`config.mk`:
```
export PLATFORM = ihp-sg13g2
export DESIGN_NAME = rice_core_trap_ctrl
export DESIGN_NICKNAME = d
export VERILOG_FILES = /design/src/rtl/rice_core_trap_ctrl.sv
export SDC_FILE = /design/constraint.sdc
export NUM_CORES = 1
export LEC_CHECK = 0
export ABC_CLOCK_PERIOD_IN_PS = 2300
export BUFFER_PORTS_ARGS = -buffer_cell sg13g2_buf_2
export CORE_ASPECT_RATIO = 1.75
export CORE_UTILIZATION = 35
export CTS_CLUSTER_SIZE = 4
export DETAILED_ROUTE_END_ITERATION = 16
export GPL_TIMING_DRIVEN = 0
export PLACE_DENSITY_LB_ADDON = 0.25
export SYNTH_ARGS = -nofsm -noshare
export SYNTH_HDL_FRONTEND = slang
export SYNTH_SLANG_ARGS = --single-unit
```
`constraint.sdc`:
```
create_clock -name i_clk -period 2.3 [get_ports i_clk]
set_input_delay 0.46 -clock i_clk [delete_from_list [all_inputs] [get_ports i_clk]]
set_output_delay 0.46 -clock i_clk [all_outputs]
set_load 0.03 [all_outputs]
```
`src/rtl/rice_core_trap_ctrl.sv`:
```
// ---------------------------------------------------------------------------
// rice_core_trap_ctrl
//   Machine-mode trap / CSR controller for the rice core. Takes exceptions,
//   mret and the execute-stage pc, and returns the privilege level, trap
//   target and return target. Holds the M-mode trap CSRs plus the 64-bit
//   mcycle / minstret counters and serves one CSR access per cycle with a
//   combinational read path. Supports M and U privilege modes.
//
// Ports
//   i_clk, i_rst_n              clock, asynchronous active-low reset
//   i_exception_valid/_code/_value  trap request, cause code, trap value
//   i_mret                      mret executed this cycle
//   i_pc                        pc of the instruction in execute
//   i_retire                    instruction retired (minstret increment)
//   i_csr_valid/_address/_op/_wdata  CSR access (op: 00 RD 01 RW 10 RS 11 RC)
//   o_csr_rdata, o_csr_illegal  old CSR value (0 if illegal), reject flag
//   o_privilege_level           2'b11 M, 2'b00 U
//   o_trap_pc, o_return_pc      mtvec base, mepc
// ---------------------------------------------------------------------------
module rice_core_trap_ctrl #(
  parameter int               XLEN       = 32,
  parameter logic [XLEN-1:0]  RESET_TVEC = 32'h0000_0000,
  parameter logic [XLEN-1:0]  MISA_VALUE = 32'h4010_0100
) (
  input  logic            i_clk,
  input  logic            i_rst_n,
  input  logic            i_exception_valid,
  input  logic [3:0]      i_exception_code,
  input  logic [XLEN-1:0] i_exception_value,
  input  logic            i_mret,
  input  logic [XLEN-1:0] i_pc,
  input  logic            i_retire,
  input  logic            i_csr_valid,
  input  logic [11:0]     i_csr_address,
  input  logic [1:0]      i_csr_op,
  input  logic [XLEN-1:0] i_csr_wdata,
  output logic [XLEN-1:0] o_csr_rdata,
  output logic            o_csr_illegal,
  output logic [1:0]      o_privilege_level,
  output logic [XLEN-1:0] o_trap_pc,
  output logic [XLEN-1:0] o_return_pc
);

  localparam logic [1:0] PRIV_M = 2'b11;
  localparam logic [1:0] PRIV_U = 2'b00;
  localparam logic [XLEN-1:0] ALIGN_MASK = 32'hFFFF_FFFC;

  logic [1:0]      r_priv;
  logic            r_mie;
  logic            r_mpie;
  logic [1:0]      r_mpp;
  logic [XLEN-1:0] r_mtvec;
  logic [XLEN-1:0] r_mscratch;
  logic [XLEN-1:0] r_mepc;
  logic [3:0]      r_mcause;
  logic [XLEN-1:0] r_mtval;
  logic [63:0]     r_mcycle;
  logic [63:0]     r_minstret;

  logic            w_mapped;
  logic [XLEN-1:0] w_old;
  logic [XLEN-1:0] w_new;
  logic            w_is_write;
  logic            w_illegal;
  logic            w_mret_take;
  logic            w_wr_en;

  // Only M (11) and U (00) are supported; 01/10 fall back to U.
  function automatic logic [1:0] warl_mpp(input logic [1:0] v);
    return (v == PRIV_M) ? PRIV_M : PRIV_U;
  endfunction

  // CSR address decode and old-value mux.
  always_comb begin
    w_mapped = 1'b1;
    w_old    = 32'h0000_0000;
    case (i_csr_address)
      12'h300: w_old = {19'd0, r_mpp, 3'd0, r_mpie, 3'd0, r_mie, 3'd0};
      12'h301: w_old = MISA_VALUE;
      12'h305: w_old = r_mtvec;
      12'h340: w_old = r_mscratch;
      12'h341: w_old = r_mepc;
      12'h342: w_old = {28'd0, r_mcause};
      12'h343: w_old = r_mtval;
      12'hB00: w_old = r_mcycle[31:0];
      12'hB80: w_old = r_mcycle[63:32];
      12'hB02: w_old = r_minstret[31:0];
      12'hB82: w_old = r_minstret[63:32];
      12'hF14: w_old = 32'h0000_0000;
      default: w_mapped = 1'b0;
    endcase
  end

  assign w_is_write = (i_csr_op != 2'b00);
  // misa is read-only even though its address lies in the read/write range.
  assign w_illegal  = i_csr_valid &
                      (~w_mapped |
                       (w_is_write & ((i_csr_address[11:10] == 2'b11) |
                                      (i_csr_address == 12'h301))) |
                       (r_priv < i_csr_address[9:8]));

  // New value for the addressed CSR before WARL masking.
  always_comb begin
    case (i_csr_op)
      2'b01:   w_new = i_csr_wdata;
      2'b10:   w_new = w_old | i_csr_wdata;
      2'b11:   w_new = w_old & ~i_csr_wdata;
      default: w_new = w_old;
    endcase
  end

  assign w_mret_take = i_mret & (r_priv == PRIV_M);
  // Exception and a taken mret both suppress the CSR write.
  assign w_wr_en     = i_csr_valid & w_is_write & ~w_illegal &
                       ~i_exception_valid & ~w_mret_take;

  assign o_csr_illegal     = w_illegal;
  assign o_csr_rdata       = (i_csr_valid & ~w_illegal) ? w_old : 32'h0000_0000;
  assign o_privilege_level = r_priv;
  assign o_trap_pc         = r_mtvec & ALIGN_MASK;
  assign o_return_pc       = r_mepc;

  // Trap state, CSR writes and counters; a counter write overrides the increment.
  always_ff @(posedge i_clk or negedge i_rst_n) begin
    if (!i_rst_n) begin
      r_priv     <= PRIV_M;
      r_mie      <= 1'b0;
      r_mpie     <= 1'b0;
      r_mpp      <= PRIV_M;
      r_mtvec    <= RESET_TVEC & ALIGN_MASK;
      r_mscratch <= 32'h0000_0000;
      r_mepc     <= 32'h0000_0000;
      r_mcause   <= 4'd0;
      r_mtval    <= 32'h0000_0000;
      r_mcycle   <= 64'd0;
      r_minstret <= 64'd0;
    end else begin
      r_mcycle <= r_mcycle + 64'd1;
      if (i_retire && !i_exception_valid) begin
        r_minstret <= r_minstret + 64'd1;
      end
      if (i_exception_valid) begin
        r_mepc   <= i_pc & ALIGN_MASK;
        r_mcause <= i_exception_code;
        r_mtval  <= i_exception_value;
        r_mpie   <= r_mie;
        r_mie    <= 1'b0;
        r_mpp    <= r_priv;
        r_priv   <= PRIV_M;
      end else if (w_mret_take) begin
        r_priv <= r_mpp;
        r_mie  <= r_mpie;
        r_mpie <= 1'b1;
        r_mpp  <= PRIV_U;
      end else if (w_wr_en) begin
        case (i_csr_address)
          12'h300: begin
            r_mie  <= w_new[3];
            r_mpie <= w_new[7];
            r_mpp  <= warl_mpp(w_new[12:11]);
          end
          12'h305: r_mtvec    <= w_new & ALIGN_MASK;
          12'h340: r_mscratch <= w_new;
          12'h341: r_mepc     <= w_new & ALIGN_MASK;
          12'h342: r_mcause   <= w_new[3:0];
          12'h343: r_mtval    <= w_new;
          12'hB00: r_mcycle   <= {r_mcycle[63:32], w_new};
          12'hB80: r_mcycle   <= {w_new, r_mcycle[31:0]};
          12'hB02: r_minstret <= {r_minstret[63:32], w_new};
          12'hB82: r_minstret <= {w_new, r_minstret[31:0]};
          default: r_mscratch <= r_mscratch;
        endcase
      end else begin
        r_priv <= r_priv;
      end
    end
  end

endmodule

```
Word-level counts from Yosys, hierarchy flattened:

Cells that the tools add are included.

* register bits after elaboration: 264
* input port bits: 120
* word-level logic and storage cells: 114
* output and inout bits: 99

* multiplexer cells: 40
* eq/ne operators: 23
* reductions and logical operators: 17
* add/subtract/negate cells: 2
* bitwise gates (word level): 18
* $lt $le $gt $ge: 1

Operators by type and width (count)
* 64-bit 2-to-1 mux: 7
* 32-bit case mux with 11 select lines: 1
* 32-bit 2-to-1 mux: 9
* 64-bit case mux with 2 select lines: 2
* 64-bit by 1-bit adder with 64-bit output, second input constant: 2
* 32-bit case mux with 3 select lines: 1
* 12-bit by 10-bit == test with 1-bit output, second input constant: 7
* 12-bit == test, second input constant: 5
* 32-bit bitwise AND: 1
* 32-bit inverter: 1
* 32-bit OR: 1
* 4-bit 2-to-1 mux: 4
* 4-bit inequality test, second input constant: 4
* 2-bit 2-to-1 mux: 7
* 2-bit nonzero test: 6
* 12-bit OR reduction: 1
* 2-bit == test, second input constant: 5
* 1-bit 2-to-1 mux: 9
* 3-bit AND reduction: 3
* 1-bit bitwise AND: 8
* 4-bit AND reduction: 2
* 3-bit nonzero test: 2
* 1-bit inverter: 4
* 1-bit OR: 3
* 6 further kinds: 6

Depth between registers and ports, before layout:

Gate-level depths: netlist of run 1.

* depth in word-level cells: 14
* depth in mapped cells: 15
* depth with buffers taken out: 7

Least setup slack after synthesis of run 1:

Ideal clock, no wire load.

* path kind: input to output
* start point: input port i_csr_address[10]
* end point: output port o_csr_rdata[11]
* data arrival time: 1.812 ns
* stages: 11
* setup slack: 0.028 ns
* buffers on the path: 5
* data required time: 1.840 ns
* path through: buf_8 > or4_1 > buf_4 > nor4_2 > a22oi_1 > buf_2 > a21oi_2 > nand2_1 > buf_1 > buf_1 > a21oi_1

* word-level cells in the longest chain between the ends: 10
* elaborated cells between the ends (all ways): 25
* classes of those cells: 13 x eq/ne; 3 x mux; 8 x bitwise; 1 x reduce/logical

RTL lines
* from (decl): RTL line 34 `input logic [11:0] i_csr_address,`
* 12-bit by 10-bit == test with 1-bit output, or another cell as far along: RTL line 77, 99
* 12-bit OR reduction (no source line)
* 1-bit 2-to-1 mux: RTL line 77 `case (i_csr_address)`
* 1-bit inverter: RTL line 97 `(~w_mapped |`
* 1-bit OR: RTL line 97
* 1-bit OR: RTL line 99 `(i_csr_address == 12'h301))) |`
* 1-bit bitwise AND: RTL line 96 `assign w_illegal = i_csr_valid &`
* 1-bit inverter: RTL line 118 `assign o_csr_rdata = (i_csr_valid & ~w_illegal) ? w_old : 32'h0000_0000;`
* 1-bit bitwise AND: RTL line 118
* 32-bit 2-to-1 mux *: RTL line 118
* to (decl): RTL line 37 `output logic [XLEN-1:0] o_csr_rdata,`

Every way passes the cells marked *; elsewhere a longest branch is shown, timed or not.

Worst setup path after layout of run 1:

* start point: input port i_csr_op[1]
* end point: output port o_csr_rdata[11]

* word-level cells in the longest chain between the ends: 8

RTL lines
* from (decl): RTL line 35 `input logic [1:0] i_csr_op,`
* 2-bit nonzero test: RTL line 94 `assign w_is_write = (i_csr_op != 2'b00);`
* 1-bit bitwise AND: RTL line 98 `(w_is_write & ((i_csr_address[11:10] == 2'b11) |`
* 1-bit OR: RTL line 97
* 1-bit OR: RTL line 99
* 1-bit bitwise AND: RTL line 96
* 1-bit inverter: RTL line 118
* 1-bit bitwise AND: RTL line 118
* 32-bit 2-to-1 mux: RTL line 118

Every way passes these cells.

==> run metrics, run 1 <==
share of layout cells above drive strength 1 25.3%; Ys Warns 1; Max clock buf depth 3; post-route design area 49900 um2; most frequent cell after synthesis dfrbpq_1; worst setup path class in2out; Final WS setup -266 ps; HPWL after detailed placement 152 mm; vias in the first global route 24000; die width 278 um; num rows 112; WP data required 1840 ps; RePlAce Congestion 0.686; Yosys reg bits 262; # hold bufs at CTS 0; synth cell count leaders dfrbpq_1, a21oi_1, nand2_1; max-fanout violation count 1; clock-pin slew on the worst setup and hold paths 20 ps; Post-DP Area 39600 um2; Metal3 WL 63.7 mm; Final Core Density 48.6%; # port buffers 200; Slowest cell on crit path a221oi_1; Pwr Density 324 nW/um2; CTS root buf buf_16; most area-consuming cells after synthesis dfrbpq_1, a22oi_1, a21oi_1; Fillers 6037; Seq/Total Area, Yosys 35.5%; setup TNS -16560 ps; # IOs 219; Metal2 wire length 71.0 mm; CP Capture Type primary output; H-tree Lvls 4; critical path startpoint category input pin; Iter 0 DRT Violations 4633; gr ovfl total 0; starting density of the core 35.3%; drt first pass iters 10; Leak 3720 nW; final-report setup violation count 191; crit path max fanout 8; global-route wire length before repair 246 mm; die footprint 128000 um2; TAP cells 0; Placeable Area 103000 um2; final number of hold-violating endpoints 0; syn_area_per_cell 13.7 um2; via count 28000; RSZ-0062 raised after global routing yes; final period utilization 112%; Skew-Pair Late Insertion Delay 340 ps; Worst EP arrival 2110 ps; vias per cell 8.35; antenna-violating nets left 0; Syn Inst Count 2648; Critical Path Max Stage Delay 310 ps; CTS tree built; Layout area overhead 37.9%; Vert. Die Dim 460 um; Peak Freq 390 MHz; Syn Std Cell Area 36200 um2; failing checks fanout limit, setup timing; maximum VDD drop 9140 uV; area leader, netlist dfrbpq_1; initial antenna violation count 0; # DRC 0; WL final 190 mm; CTS Sinks 262; Yosys top cell area share 35.5%; nets 3456; crit path time final 2570 ps; DR WL/cell 56.7 um; Highest Signal Layer Metal5; Slew Viols, Final 0; Max Cap Viol 0; pin count of the biggest net entering global routing 17; CTS buffer count 83; clock skew 13.3 ps; worst hold-check path type reg2reg; main flop type after synthesis dfrbpq_1; critical path cell sequence buf_4 > or2_1 > buf_4 > buf_8 > a221oi_1 > o21ai_1 > buf_4 > a21oi_2 > nand2_2 > buf_8 > buf_16 > buf_16 > a21oi_2 > buf_8; Slew @ Worst Pin 512 ps; status finished, violations left; Total Power 16.2 mW; Max-slew headroom 79.6%; GRT Overall Usage 18.8%; library cells used by synthesis 37; Metal4 WL 52.5 mm
==> cells by family after synthesis <==
group	share of synthesized area, %
other	0.0201
buffers and inverters	13.0
flip-flops	35.5
AO/OA/AOI/OAI	18.3
XOR/XNOR	0.401
AND/OR/NAND/NOR	30.4
multiplexers	2.41
==> final cells by class <==
| class | instances | area [um2] | share of cell area [%] |
|---|---|---|---|
| diodes | 2 | 10.9 | 0.0218 |
| clock buffers | 97 | 4400 | 8.81 |
| clock inverters | 1 | 7.26 | 0.0145 |
| repair buffers | 613 | 7740 | 15.5 |
| multi-input cells | 1833 | 19100 | 38.3 |
| inverters | 146 | 811 | 1.62 |
| plain buffers | 393 | 4970 | 9.96 |
| tie cells | 4 | 29.0 | 0.0582 |
| flip-flops and latches | 262 | 12800 | 25.7 |
==> sequential cells by signal (all words and copies together), names as in the netlist <==
name / flops
r_mcycle: 64
o_return_pc: 30
r_mpie: 1
r_minstret: 64
r_mcause: 4
r_mtval: 32
r_mie: 1
o_privilege_level: 2
r_mtvec: 30
r_mscratch: 32
r_mpp: 2
==> stage by stage <==
stage | hold slack, ps | cells | setup slack, ps
floorplan | 262 | 2651 | 28.2
global placement | 272 | 2851 | -1970
CTS | 212 | 3274 | -278
finish | 283 | 3351 | -266
detailed placement | 276 | 3063 | -2200
global route | 225 | 3349 | -272
==> worst max-delay path: cells and delay by family <==
kind | cells | cell delay (ps)
AND/OR/NAND/NOR | 2 | 180
buffers and inverters | 8 | 790
AO/OA/AOI/OAI | 4 | 650
==> power by group <==
group / switching [mW] / internal (mW)
combinational: 0.897 / 0.490
clock: 2.26 / 6.10
sequential: 0.134 / 6.29
total: 3.29 / 12.9
==> cell usage in the layout, fill, tap and decap left out, types with 114 or more instances in the layout <==
cell	n
buf_1	387
buf_2	341
dfrbpq_1	262
o21ai_1	175
nand2_1	175
a21oi_1	175
a22oi_1	165
nand3_1	157
buf_16	153
inv_1	143
nand4_1	137
buf_8	116
nor2_1	114
==> timing repair <==
item	CTS	global route
setup buffers	128	92
pin swaps	78	68
gates resized for setup	490	160
setup endpoints to repair	293	252
==> final timing paths <==
path,startpoint,to,slack (ps),depth (start not counted)
max in group asynchronous,i_rst_n,r_mscratch[11],840,5
hold reg to reg,r_mscratch[6],r_mscratch[6],280,2
setup / recovery,i_csr_op[1],o_csr_rdata[11],-270,14
hold / removal,r_mscratch[6],r_mscratch[6],280,2
setup reg to reg,o_privilege_level[0],r_mscratch[14],30,13
min in group asynchronous,i_rst_n,r_mtvec[9],590,2
==> layer usage <==
layer	track usage (%)	up-vias
Metal4	14.4	563
Metal1	-	11100
Metal2	41.5	13000
Metal3	22.7	3357
Metal5	0.0434	-
(Power assumes the default switching activity.)
==> run 2: changes to the inputs <==
--- a/config.mk
+++ b/config.mk
@@ -13,6 +13,7 @@
 export DETAILED_ROUTE_END_ITERATION = 16
 export GPL_TIMING_DRIVEN = 0
 export PLACE_DENSITY_LB_ADDON = 0.25
+export SKIP_LAST_GASP = 1
 export SYNTH_ARGS = -nofsm -noshare
 export SYNTH_HDL_FRONTEND = slang
 export SYNTH_SLANG_ARGS = --single-unit
==> constraint.sdc (replaced) <==
create_clock -name i_clk -period 2.3 [get_ports i_clk]
set_input_delay 0.115 -clock i_clk [delete_from_list [all_inputs] [get_ports i_clk]]
set_output_delay 0.115 -clock i_clk [all_outputs]
set_load 0.03 [all_outputs]
==> run metrics, run 2 (synthesized netlist as in run 1, its figures left out) <==
status finished, violations left; failing checks fanout limit, setup timing; Skew-Pair Late Insertion Delay 340 ps (about the same); vias per cell 8.37 (+0.30%); nets 3354 (-3.0%); sw frac 20.2% (-0.20 points); Combinational Power Share 8.3% (-0.3 points); Hold EP r_mtval[29]; post-route design area 46100 um2 (-7.6%); via count 27200 (-2.8%); Inst Count DP 3063 (unchanged); Max-slew headroom 72.8% (-6.7 points); Slew Viols, Final 0 (unchanged); most frequent cells in the layout buf_2, buf_1, dfrbpq_1; starting density of the core 35.3% (unchanged); # port buffers 200 (unchanged); WP data required 2490 ps (+650 ps); Final WS setup -194 ps (+72.0 ps); setup TNS -2630 ps (+13930 ps); critical path cell sequence buf_4 > buf_4 > or4_1 > buf_4 > buf_4 > nor2_2 > buf_1 > buf_2 > buf_1 > o21ai_1 > and4_1 > a22oi_1 > buf_1 > nand4_1 > a22oi_1; clock skew 16.5 ps (+3.24 ps); Max Cap Viol 0 (unchanged); # IOs 219 (unchanged); CTS Sinks 262 (unchanged); Metal3 WL 62.5 mm (-1.8%); sequential fraction of design power 39.9% (+0.2 points); Fillers 6336 (+5.0%); Hold Startpoint i_csr_wdata[29]; crit path max fanout 8 (unchanged); Slowest cell on crit path nand4_1; pin count of the biggest net entering global routing 17 (unchanged); Hold Path Depth 4 (+2); share of layout cells above drive strength 1 21.3% (-4.0 points); Layout area overhead 27.4%; die width 278 um (unchanged); Metal2 wire length 70.7 mm (-0.42%); Cell Count, Final, Fillers Out 3248 (-3.1%); Reg-to-Reg Start o_privilege_level[0]; num rows 112 (unchanged); max-fanout violation count 1 (unchanged); commonest non-fill, non-tap cell in the layout buf_2; CP Capture Type register; Critical Path Max Stage Delay 370 ps (+60 ps); Metal4 WL 48.7 mm (-7.3%); # DRC 0 (unchanged); kind of cell adding the most delay to the critical path buffers and inverters; final number of hold-violating endpoints 0 (unchanged); Pwr Density 349 nW/um2 (+7.7%); Worst EP arrival 2680 ps (+570 ps); worst hold-check path type in2reg; Peak Freq 401 MHz (+2.9%); gr ovfl total 0 (unchanged); DR WL/cell 56.8 um (+0.12%); H-tree Lvls 4 (unchanged); maximum VDD drop 20600 uV (+130%); CTS tree built; Worst Path Buf+Inv 8 (unchanged); setup slack, reg-to-reg 10 ps (-20 ps); initial antenna violation count 0 (unchanged); GRT Overall Usage 18.4% (-0.42 points); dpl ws -1860 ps (+345 ps); Reg area 12800 um2 (unchanged); CTS buffer count 83 (unchanged); RePlAce Congestion 0.686 (unchanged); Max clock buf depth 3 (unchanged); die footprint 128000 um2 (unchanged); Placeable Area 103000 um2 (unchanged); critical path startpoint category input pin; Iter 0 DRT Violations 4087 (-12%); R2R Path End r_mscratch[14]; Leak 3840 nW (+3.2%); Post-DP Area 39600 um2 (unchanged); Pint 12.9 mW (-0.23%); vias in the first global route 23800 (-1.2%); Vert. Die Dim 460 um (unchanged); clock share of power 51.8% (about the same); clock-pin slew on the worst setup and hold paths 20 ps (about the same); worst setup path class in2reg; drt first pass iters 8 (-2); Multi-input gate area 18800 um2 (-1.5%); crit path time final 2490 ps (-72.0 ps); RSZ-0062 raised after global routing yes; WL final 184 mm (-3.0%); final-report setup violation count 64 (-66%); HPWL after detailed placement 152 mm (unchanged); Slew @ Worst Pin 681 ps (+169 ps); FF-to-FF path depth 11 (-2); global-route wire length before repair 241 mm (-2.2%); final period utilization 108% (-3.1 points); TAP cells 0 (unchanged); antenna-violating nets left 0 (unchanged); cell with the most instances on the worst path buf_4; Hold WS 102 ps (-181 ps); largest registers r_mcycle x64, r_minstret x64; Psw 3.25 mW (-1.5%); CTS root buf buf_16
==> run 2: through the flow <==
stage | power (mW) | utilization [%]
after global placement | 7.59 | 37.1
after detailed placement | 7.63 | 38.6
after floorplan | 6.97 | -
after CTS | 16.0 | 44.5
final | 16.1 | 44.9
after global routing | 16.3 | 44.9
==> run 2: how the worst max path moves through the flow <==
stage                     cells after the start              from         endpoint  slack, ps
after floorplan                              10     r_minstret[2]   r_minstret[40]        700
after global placement                        1           i_rst_n       r_mtval[5]      -1630
after detailed placement                     17  i_csr_address[7]      r_mtvec[21]      -1860
after CTS                                    12     r_minstret[0]   r_minstret[48]        -80
after global routing                         20  i_csr_address[2]   r_minstret[20]        -40
final                                        15  i_csr_address[7]  o_return_pc[10]       -190
==> run 2: layout make-up <==
cell class,instances,area share [%]
multi-input cells,1833,40.8
inverters,146,1.74
plain buffers,404,8.80
tie cells,4,0.0630
repair buffers,500,11.2
flip-flops and latches,262,27.8
clock buffers,97,9.54
clock inverters,1,0.0157
diodes,1,0.0118
==> run 2: routing by layer <==
| metal | GRT usage, % | up-vias | share of wire, % |
|---|---|---|---|
| Metal5 | 0.0136 | - | 1.3 |
| Metal4 | 13.1 | 452 | 26 |
| Metal3 | 22.4 | 3134 | 34 |
| Metal2 | 41.3 | 12800 | 38 |
| Metal1 | - | 10800 | - |
==> run 2: worst min-delay path, delay by kind of cell <==
family / cells / cell delay [ps]
compound gates: 1 / 60
buf+inv: 1 / 60
simple gates: 2 / 150
==> run 2: repair_timing <==
action	in CTS	in global routing
endpoints found under the setup margin	284	169
gates cloned	0	0
pin swaps	9	12
setup buffers	12	10
hold buffers	66	0
resized for setup	141	74
endpoints found under the hold margin	66	0
==> run 2: power by group through the flow <==
stage               clock [mW]  sequential [mW]  combinational, mW
floorplan                    0             6.44              0.538
global placement             0             6.51               1.08
detailed placement           0             6.46               1.18
CTS                       8.30             6.42               1.26
global route              8.52             6.44               1.37
finish                    8.35             6.43               1.33
